[config.mk]
export PLATFORM = ihp-sg13g2
export DESIGN_NAME = run_length_monitor
export DESIGN_NICKNAME = d
export VERILOG_FILES = /design/src/rtl/run_length_monitor_pkg.sv /design/src/rtl/sat_inc.sv /design/src/rtl/run_length_monitor.sv
export SDC_FILE = /design/constraint.sdc
export NUM_CORES = 1
export LEC_CHECK = 0
export BUFFER_PORTS_ARGS = -buffer_cell sg13g2_buf_4
export CORE_ASPECT_RATIO = 0.75
export CORE_MARGIN = 24
export CORE_UTILIZATION = 35
export CTS_CLUSTER_SIZE = 6
export DETAILED_ROUTE_END_ITERATION = 12
export GPL_TIMING_DRIVEN = 0
export SKIP_LAST_GASP = 1
export SLEW_MARGIN = 0
export SYNTH_ARGS = -nofsm -noshare
export SYNTH_HDL_FRONTEND = slang
export SYNTH_SLANG_ARGS = --single-unit
[constraint.sdc]
create_clock -name Clock -period 2.6 [get_ports Clock]
set_input_delay 0.52 -clock Clock [delete_from_list [all_inputs] [get_ports Clock]]
set_output_delay 0.52 -clock Clock [all_outputs]
set_load 0.005 [all_outputs]
[src/rtl/run_length_monitor_pkg.sv]
`default_nettype none
// +------------------------------------------------------------------+
// | run_length_monitor_pkg : shared state encoding and default widths |
// | Revision 1.0                                                      |
// +------------------------------------------------------------------+
package run_length_monitor_pkg;

    localparam int c_CNT_W = 8;
    localparam int c_LEN_W = 6;

    typedef enum logic [1:0] {
        IDLE = 2'b00,
        RUN  = 2'b01,
        LONG = 2'b10
    } state_t;

endpackage
`default_nettype wire

[src/rtl/sat_inc.sv]
`default_nettype none
// +------------------------------------------------------------------+
// | sat_inc : conditional increment that holds at all-ones            |
// | Revision 1.0                                                      |
// +------------------------------------------------------------------+
module sat_inc #(
    parameter int W = 8
) (
    input  logic [W-1:0] i_value,
    input  logic         i_en,
    output logic [W-1:0] o_value
);

    assign o_value = (i_en && (i_value != {W{1'b1}})) ? i_value + W'(1) : i_value;

endmodule
`default_nettype wire

[src/rtl/run_length_monitor.sv]
`default_nettype none
// +------------------------------------------------------------------+
// | run_length_monitor : run statistics and sticky alarm on match z   |
// | Revision 1.0                                                      |
// +------------------------------------------------------------------+
module run_length_monitor
    import run_length_monitor_pkg::*;
#(
    parameter int CNT_W     = c_CNT_W,
    parameter int LEN_W     = c_LEN_W,
    parameter int ALARM_LEN = 4
) (
    input  logic             Clock,
    input  logic             Resetn,
    input  logic             z,
    input  logic             clr,
    output logic             busy,
    output logic [CNT_W-1:0] run_count,
    output logic [LEN_W-1:0] cur_len,
    output logic [LEN_W-1:0] last_len,
    output logic [LEN_W-1:0] max_len,
    output logic             run_done,
    output logic             alarm
);

    localparam logic [LEN_W-1:0] c_ALARM_LEN = LEN_W'(ALARM_LEN);

    state_t             r_state,     w_state_nxt;
    logic [CNT_W-1:0]   r_run_count, w_run_count_nxt;
    logic [LEN_W-1:0]   r_cur_len,   w_cur_len_nxt;
    logic [LEN_W-1:0]   r_last_len,  w_last_len_nxt;
    logic [LEN_W-1:0]   r_max_len,   w_max_len_nxt;
    logic               r_run_done,  w_run_done_nxt;
    logic               r_alarm,     w_alarm_nxt;

    logic               w_start;
    logic [CNT_W-1:0]   w_run_count_inc;
    logic [LEN_W-1:0]   w_cur_len_inc;

    assign w_start = (r_state == IDLE) && z;

    sat_inc #(.W(CNT_W)) u_run_count_inc (
        .i_value (r_run_count),
        .i_en    (w_start),
        .o_value (w_run_count_inc)
    );

    sat_inc #(.W(LEN_W)) u_cur_len_inc (
        .i_value (r_cur_len),
        .i_en    (z),
        .o_value (w_cur_len_inc)
    );

    always_ff @(posedge Clock or negedge Resetn) begin
        if (!Resetn) begin
            r_state     <= IDLE;
            r_run_count <= '0;
            r_cur_len   <= '0;
            r_last_len  <= '0;
            r_max_len   <= '0;
            r_run_done  <= 1'b0;
            r_alarm     <= 1'b0;
        end else begin
            r_state     <= w_state_nxt;
            r_run_count <= w_run_count_nxt;
            r_cur_len   <= w_cur_len_nxt;
            r_last_len  <= w_last_len_nxt;
            r_max_len   <= w_max_len_nxt;
            r_run_done  <= w_run_done_nxt;
            r_alarm     <= w_alarm_nxt;
        end
    end

    always_comb begin
        w_state_nxt     = r_state;
        w_run_count_nxt = r_run_count;
        w_cur_len_nxt   = r_cur_len;
        w_last_len_nxt  = r_last_len;
        w_max_len_nxt   = r_max_len;
        w_run_done_nxt  = 1'b0;
        w_alarm_nxt     = r_alarm;

        if (clr) begin
            w_state_nxt     = IDLE;
            w_run_count_nxt = '0;
            w_cur_len_nxt   = '0;
            w_last_len_nxt  = '0;
            w_max_len_nxt   = '0;
            w_alarm_nxt     = 1'b0;
        end else begin
            case (r_state)
                IDLE: begin
                    if (z) begin
                        w_state_nxt     = RUN;
                        w_cur_len_nxt   = LEN_W'(1);
                        w_run_count_nxt = w_run_count_inc;
                    end
                end
                RUN, LONG: begin
                    if (z) begin
                        w_cur_len_nxt = w_cur_len_inc;
                        // LONG only tracks length; alarm is already latched
                        if ((r_state == RUN) && (w_cur_len_inc >= c_ALARM_LEN)) begin
                            w_state_nxt = LONG;
                            w_alarm_nxt = 1'b1;
                        end
                    end else begin
                        w_state_nxt    = IDLE;
                        w_last_len_nxt = r_cur_len;
                        w_max_len_nxt  = (r_cur_len > r_max_len) ? r_cur_len : r_max_len;
                        w_cur_len_nxt  = '0;
                        w_run_done_nxt = 1'b1;
                    end
                end
                default: begin
                    w_state_nxt = IDLE;
                end
            endcase
        end
    end

    assign busy      = (r_state != IDLE);
    assign run_count = r_run_count;
    assign cur_len   = r_cur_len;
    assign last_len  = r_last_len;
    assign max_len   = r_max_len;
    assign run_done  = r_run_done;
    assign alarm     = r_alarm;

endmodule
`default_nettype wire
Word-level counts from Yosys, hierarchy flattened
Index checks and enable logic that the tools add are counted.
{"block": "classes", "n_eq_ne": 7, "n_reduce_logical": 20, "n_mul": 0, "n_addsub": 2, "div": 0, "n_mux": 28, "n_shift": 0, "n_bitwise": 0, "magnitude_cmp": 2}
{"operator": "$mux 6", "count": 11}
{"operator": "$mux 8", "count": 4}
{"operator": "$reduce_bool 2->1", "count": 7}
{"operator": "$pmux 6 s2", "count": 1}
{"operator": "$reduce_and 3->1", "count": 3}
{"operator": "$add 8x1->8 const B", "count": 1}
{"operator": "$mux 2", "count": 4}
{"operator": "$ne 8x8->1 const B", "count": 1}
{"operator": "$mux 1", "count": 7}
{"operator": "$add 6x1->6 const B", "count": 1}
{"operator": "$ge 6x3->1 const B", "count": 1}
{"operator": "$gt 6x6->1", "count": 1}
{"operator": "$ne 6x6->1 const B", "count": 1}
{"operator": "$reduce_and 2->1", "count": 3}
{"operator": "$logic_and 1x1->1", "count": 4}
{"operator": "$ne 4x4->1 const B", "count": 1}
{"operator": "$pmux 2 s2", "count": 1}
{"operator": "$ne 3x3->1 const B", "count": 1}
{"operator": "$reduce_bool 3->1", "count": 1}
{"operator": "$eq 2x1->1 const B", "count": 1}
{"operator": "$eq 2x2->1 const B", "count": 1}
{"operator": "$logic_not 2->1", "count": 1}
{"operator": "$ne 2x1->1 const B", "count": 1}
{"operator": "$reduce_or 2->1", "count": 1}
{"block": "word_totals", "word_cells": 66, "mem_bits_rw": 0, "n_memories": 0, "out_inout_bits": 29, "latchBits": 0, "rom_bits": 0, "ff_bits": 30}

Longest topological paths before layout
Gate-level depths: netlist of the first run.
{"block": "logic_depth", "depth_word": 9, "ltp_mapped": 7}

By module
A second synthesis of the first run with hierarchy kept.
{"block": "unflattened", "cells_unflattened": 209, "hier_area_um2": 3102.4}
{"mod": "run_length_monitor", "cells_per_inst": 159, "n_inst": 1, "area_each_um2": 2610.7}
{"mod": "sat_inc at u_run_count_inc", "cells_per_inst": 29, "n_inst": 1, "area_each_um2": 295.7}
{"mod": "sat_inc at u_cur_len_inc", "cells_per_inst": 21, "n_inst": 1, "area_each_um2": 196.0}

Worst setup path after synthesis of the first run
No wires, ideal clock.
{"block": "synth_path", "path_type": "input -> register", "from": "input port z", "to": "register r_cur_len[4], in the netlist cur_len[4]", "path_stages": 6, "setup_slack_ps": 1327, "required_time_ps": 2472, "t_arrival_ps": 1145, "cell_sequence": "buf_2 and3_2 nand2_1 nor3_1 nand2b_1 a22oi_1"}
{"block": "synth_between", "elab_chain_cells": 5, "elab_cells_between_ends": 7, "classes_between": "1 x eq/ne; 4 x mux; 2 x reduce/logical"}
{"item": "from (decl)", "line_no": "run_length_monitor.sv:15", "rtl": "input logic z,"}
{"item": "$logic_and 1x1->1", "line_no": "sat_inc.sv:14", "rtl": "assign o_value = (i_en && (i_value != {W{1'b1}})) ? i_value + W'(1) : i_value;"}
{"item": "$mux 6", "line_no": "sat_inc.sv:14"}
{"item": "$mux 6", "line_no": "run_length_monitor.sv:100", "rtl": "if (z) begin"}
{"item": "$pmux 6 s2", "line_no": "run_length_monitor.sv:91", "rtl": "case (r_state)"}
{"item": "$mux 6", "line_no": "run_length_monitor.sv:83", "rtl": "if (clr) begin"}
{"item": "to (signal assigned)", "line_no": "run_length_monitor.sv:66", "rtl": "r_cur_len <= w_cur_len_nxt;"}
{"item": "to (decl)", "line_no": "run_length_monitor.sv:30", "rtl": "logic [LEN_W-1:0] r_cur_len, w_cur_len_nxt;"}
Several ways; a longest one is shown, not always the timed one.
A chain may end at the register's enable or synchronous reset.

Final worst setup path of the first run
{"block": "layout_path", "from": "input port clr", "to": "register r_max_len[1], in the netlist max_len[1]"}
{"block": "layout_between", "elab_chain_cells": 2, "elab_cells_between_ends": 5, "classes_between": "1 x eq/ne; 1 x mux; 3 x reduce/logical"}
{"item": "from (decl)", "line_no": "run_length_monitor.sv:16", "rtl": "input logic clr,"}
{"item": "$ne 2x1->1 (no source line) or $reduce_bool 2->1 (tied branches)"}
{"item": "$reduce_and 3->1 (no source line)"}
{"item": "to (signal assigned)", "line_no": "run_length_monitor.sv:68", "rtl": "r_max_len <= w_max_len_nxt;"}
{"item": "to (decl)", "line_no": "run_length_monitor.sv:32", "rtl": "logic [LEN_W-1:0] r_max_len, w_max_len_nxt;"}
Several ways; a longest one is shown, not always the timed one.

==> metrics, run 1 <==
status=finished clean; vias=~1.2k; worst hold margin=approximately 300 ps; combinational share of power=0.061; Mapped Nets=164; Residual DRC=0; post-DR vias/cell=around 5.7; Post-Syn Instances=160; slew margin rel.=0.892; Yosys top cell area share=0.543; part of the power in the clock network=0.253; post-synthesis sequential area ratio=0.543; P_leak=259 nW; first-pass GRT wire length=roughly 8000 um; core area=approximately 0.0073 mm2; Worst Path Class, Setup=input port to register; Slew @ Worst Pin=roughly 270 ps; DRT antenna net count=0; flops & latches, synth=30; setup ws final=between 1000 and 1500 ps; n_diodes=0; Area contributors post-synth=dfrbpq_1, mux2_1, nor2_1; final hold violation count=0; sw frac=0.152; I/O Pins=33; Reg clk slew, reported paths=~40 ps; worst-path maximum fanout=8; gr usage total=0.0403; vias in the first global route=1,236; Syn Area/Cell=between 15 and 20 um2; layout net count=around 220; initial antenna violation count=0; max-fanout violation count=0; number of buffers created by CTS=9; top post-synthesis cells by count=dfrbpq_1, inv_1, nor2_1; sequential share of power=0.686; DIE WIDTH=150 um; min cycle time layout=around 1300 ps; Setup WS pre-CTS=between 1000 and 1500 ps; Clock Path Buffers=2; GP Congestion=between 0.4 and 0.5; f_max=752 MHz; Pwr per Cell Area=~280 mW/mm2; Tap Count=0; worst hold path endpoint=cur_len[0]$_DFFE_PN0P_; critical path required time=2710 ps; ys flop type=dfrbpq_1; Int Pwr=between 0.7 and 0.8 mW; Die Span Y=between 100 and 150 um; post-placement cell area=roughly 0.0032 mm2; DR pass1 iterations=4; global route overflow=0; die area=0.0186 mm2; WL/cell=around 24 um; largest area contributor in the netlist=dfrbpq_1; hold buffer count at cts=0; IO Port Bufs=31; worst reg2reg path depth=7; mapped cell area=~0.0027 mm2; H-tree depth=3; final design area excluding fillers=about 0.0034 mm2; TritonCTS Sinks=30; fin cells=about 210; hold depth=2; R2R setup slack=roughly 1300 ps; post-route core utilization=0.463; Synthesis Warnings=1; CP endpoint kind=register; final worst path period share=0.511; synth unique cells=27; Initial Util=0.372; total power=0.931 mW; # rows=19; P_sw=~0.14 mW; final setup fails=0; worst path arrival time=roughly 1400 ps; RR Endpoint=max_len[1]$_DFFE_PN0P_; initial drt markers=68; Max-Cap Viols=0; CTS tree=done; most frequent cell after synthesis=dfrbpq_1; total negative setup slack=0 ps; postcts setup bufs=0; clock latency on the worst-skew pair=about 220 ps; max-slew violation count=0; largest net degree at the start of global routing=9; Root Buffer=buf_4; CTS resizes=0; hold wc startpoint=cur_len[0]$_DFFE_PN0P_; cell count after placement=200; Clock Skew=4.05 ps; Worst VDD drop=1.73 mV; Syn-to-layout area delta=24.2%; Detailed Place HPWL=about 4100 um; fraction of layout cells with a size suffix above 1=0.246; DRT Wirelength=around 5200 um; crit path launch type=input port; worst hold-check path type=register to register; Worst R2R Start=cur_len[0]$_DFFE_PN0P_; RSZ-0062 raised after global routing=false
==> cells by family after synthesis <==
group,Yosys count,synth area share
compound gates,31,0.116
xor+xnor,4,0.0214
buf+inv,23,0.0536
flops,30,0.543
mux,8,0.0536
simple gates,64,0.213
==> final cells by class <==
cell class	count	area (um2)
timing repair buffer	40	515
clock buffer	9	131
multi-input combinational	107	1090
inverter	18	98.0
buffer	5	47.2
clock inverter	2	10.9
fill	450	3910
sequential	30	1470
==> layer usage <==
| metal | wire length, um | vias to the layer above | share of wire | GRT usage |
|---|---|---|---|---|
| Metal1 | - | 665 | - | - |
| Metal2 | 2880 | 532 | 0.56 | 0.103 |
| Metal3 | 2230 | 12 | 0.43 | 0.0619 |
| Metal4 | 58 | 0 | 0.011 | 0 |
| Metal5 | 0 | - | 0 | 0 |
==> registers in the layout (all words and copies together) (netlist names) <==
register,cells
r_state,2
alarm,1
max_len,6
run_count,8
run_done,1
cur_len,6
last_len,6
==> critical path, stage by stage <==
cell	delay, ps
buf_4	80
buf_2	80
buf_1	180
nor2_2	140
a221oi_1	110
buf_4	160
mux2_1	170
==> placed cells by master, fill, tap and decap left out, drive strengths merged <==
cell and n:
buf 54, dfrbpq 30, inv 20, nor2 19, a21oi 12, nand2 11
a22oi 9, nor3 9, o21ai 8, mux2 8, nand2b 6, nor2b 5
and3 5, xnor2 4, and2 3, a221oi 2, nor4 2, or4 1
or2 1, nand3 1, nand4 1
==> power groups by stage <==
stage          registers, mW  clock network [mW]  logic [mW]
3_3_place_gp           0.647                   0      0.0522
5_1_grt                0.639               0.261      0.0623
3_5_place_dp           0.645                   0      0.0570
2_1_floorplan          0.646                   0      0.0288
6_report               0.639               0.236      0.0565
4_1_cts                0.639               0.241      0.0574
==> how the worst max path moves through the flow <==
| stage | from | to | slack [ps] | cells past startpoint |
|---|---|---|---|---|
| global route | clr | max_len[1]$_DFFE_PN0P_ | 1190 | 7 |
| CTS | clr | max_len[1]$_DFFE_PN0P_ | 1270 | 7 |
| finish | clr | max_len[1]$_DFFE_PN0P_ | 1270 | 7 |
| global placement | clr | max_len[2]$_DFFE_PN0P_ | 1190 | 6 |
| detailed placement | clr | max_len[2]$_DFFE_PN0P_ | 1030 | 7 |
| floorplan | z | cur_len[4]$_DFFE_PN0P_ | 1330 | 6 |
No activity file was read; power rests on OpenSTA's default activity.
==> run 2, diff against run 1 <==
==> constraint.sdc (replaced) <==
create_clock -name Clock -period 1.3 [get_ports Clock]
set_input_delay 0.26 -clock Clock [delete_from_list [all_inputs] [get_ports Clock]]
set_output_delay 0.26 -clock Clock [all_outputs]
set_load 0.005 [all_outputs]
==> run 2 against run 1 <==
Flip-flop and latch count unchanged; clock skew about the same; register-to-register slack got worse by 1200 ps; global-route usage unchanged; clock power increased by 100%; critical endpoint is now max_len[2]$_DFFE_PN0P_; largest cell class unchanged; largest power group unchanged; highest routed layer unchanged.
==> metrics, run 2 (same netlist as run 1, synthesis figures left out) <==
Worst setup startpoint=cur_len[0]$_DFFE_PN0P_; setup ws final=97.3 ps (-1170 ps); CTS resizes=0 (unchanged); commonest non-fill, non-tap cell in the layout=buf_4; WL/cell=24.4 um (about the same); initial antenna violation count=0 (unchanged); Initial Util=0.372 (unchanged); Worst VDD drop=4.05 mV (+130%); n_diodes=0 (unchanged); postcts setup bufs=0 (unchanged); fraction of layout cells with a size suffix above 1=0.256 (+0.00948); final worst path period share=0.925; WL Metal4=46 um (-21%); Slew @ Worst Pin=270 ps (-0.648 ps); worst path arrival time=1310 ps (-130 ps); Residual DRC=0 (unchanged); vias in the first global route=1,236 (unchanged); post-DR vias/cell=5.77 (+0.74%); CTS tree=done; cell count after placement=200 (unchanged); initial drt markers=63 (-7.4%); Clock Skew=4.31 ps (+0.260 ps); Setup WS pre-CTS=-6.93 ps (-1040 ps); max-fanout violation count=0 (unchanged); min cycle time layout=1200 ps; worst setup path end=max_len[2]$_DFFE_PN0P_; part of the power in the clock network=0.253 (about the same); Pwr per Cell Area=552 mW/mm2 (+100%); I/O Pins=33 (unchanged); Metal2 WL=2900 um (+0.76%); number of buffers created by CTS=9 (unchanged); post-route core utilization=0.464 (+0.00125); DRT Wirelength=5160 um (about the same); worst-path maximum fanout=8 (unchanged); gr usage total=0.0403 (unchanged); Critical-path top delay cell=dfrbpq_1; P_sw=0.283 mW (+100%); RR Endpoint=max_len[2]$_DFFE_PN0P_; WL Metal3=2210 um (-0.63%); TritonCTS Sinks=30 (unchanged); worst reg2reg path depth=7 (unchanged); die area=0.0186 mm2 (unchanged); CP endpoint kind=register; Detailed Place HPWL=4050 um (unchanged); total power=1.86 mW (+100%); f_max=831 MHz; hold buffer count at cts=0 (unchanged); core area=0.00727 mm2 (unchanged); GP Congestion=0.460 (unchanged); worst hold-check path type=input port to register; Root Buffer=buf_4; Reg clk slew, reported paths=40 ps (about the same); slew margin rel.=0.892 (about the same); fin cells=211 (unchanged); RSZ-0062 raised after global routing=false; R2R setup slack=100 ps (-1210 ps); Tap Count=0 (unchanged); worst hold margin=240 ps (-56.4 ps); Int Pwr=1.58 mW (+100%); IO Port Bufs=31 (unchanged); max-slew violation count=0 (unchanged); final hold violation count=0 (unchanged); critical path cell sequence=buf_4 > nand2b_1 > a221oi_1 > o21ai_1 > a221oi_1 > buf_4 > mux2_1; DR pass1 iterations=4 (unchanged); sequential share of power=0.686 (about the same); final setup fails=0 (unchanged); P_leak=259 nW (about the same); most frequent cells in the layout=buf_4, dfrbpq_1, inv_1, nor2_1; max reg flops=8 (unchanged); DRT antenna net count=0 (unchanged); combinational share of power=0.061 (about the same); status=finished clean; vias=1,218 (+0.74%); H-tree depth=3 (unchanged); Die Span Y=124 um (unchanged); # rows=19 (unchanged); Max-Cap Viols=0 (unchanged); crit path launch type=register; CP max stage delay=190 ps (about the same); largest net degree at the start of global routing=9 (unchanged); Clock Path Buffers=2 (unchanged); Worst Path Class, Setup=register to register; clock latency on the worst-skew pair=220 ps (about the same); critical path required time=1400 ps (-1310 ps); first-pass GRT wire length=8090 um (unchanged); sw frac=0.152 (-0.000246); DIE WIDTH=150 um (unchanged); Syn-to-layout area delta=24.6%; global route overflow=0 (unchanged); Worst R2R Start=cur_len[0]$_DFFE_PN0P_; layout net count=215 (unchanged)
-- run 2: cell count changes in the layout (fill, tap and decap cells not counted) --
cell / change
buf_1: -1
dfrbpq_1: -1
buf_4: +1
dfrbpq_2: +1
-- run 2: power groups by stage --
stage	combinational, mW	sequential (mW)	clock (mW)
after CTS	0.115	1.28	0.483
after detailed placement	0.114	1.29	0
after global placement	0.104	1.29	0
final	0.115	1.28	0.471
after floorplan	0.0575	1.29	0
after global routing	0.126	1.28	0.522
-- run 2: how the worst min path moves through the flow --
stage	startpoint	end	slack, ps	depth (start not counted)
after global routing	z	run_count[0]$_DFFE_PN0P_	220	3
after CTS	z	run_count[0]$_DFFE_PN0P_	230	3
after floorplan	run_count[7]$_DFFE_PN0P_	run_count[7]$_DFFE_PN0P_	290	2
after global placement	last_len[3]$_DFFE_PN0P_	last_len[3]$_DFFE_PN0P_	300	2
final	z	run_count[0]$_DFFE_PN0P_	240	3
after detailed placement	cur_len[0]$_DFFE_PN0P_	cur_len[0]$_DFFE_PN0P_	280	2
-- run 2: final cells by class --
class | instances | area, um2
fill | 448 | 3900
sequential | 30 | 1470
multi-input combinational | 107 | 1090
timing repair buffer | 40 | 523
clock buffer | 9 | 131
inverter | 18 | 98.0
buffer | 5 | 47.2
clock inverter | 2 | 10.9
-- run 2: metal layers --
layer	part of all wire	vias up	global-route usage
Metal1	-	666	-
Metal2	0.56	538	0.103
Metal3	0.43	14	0.0619
Metal4	0.0089	0	0
Metal5	0	-	0
-- run 2: per-stage QoR --
stage	cell area [um2]	setup TNS (ps)
global placement	3160	0
floorplan	2710	0
detailed placement	3220	-15.9
finish	3370	0
CTS	3370	0
global route	3370	0
-- run 2: critical path, delay by kind of cell (launching register included) --
| family | cells | cell delay (ps) |
|---|---|---|
| AO/OA/AOI/OAI | 3 | 400 |
| buffers and inverters | 2 | 280 |
| flip-flops | 1 | 190 |
| multiplexers | 1 | 160 |
| AND/OR/NAND/NOR | 1 | 60 |
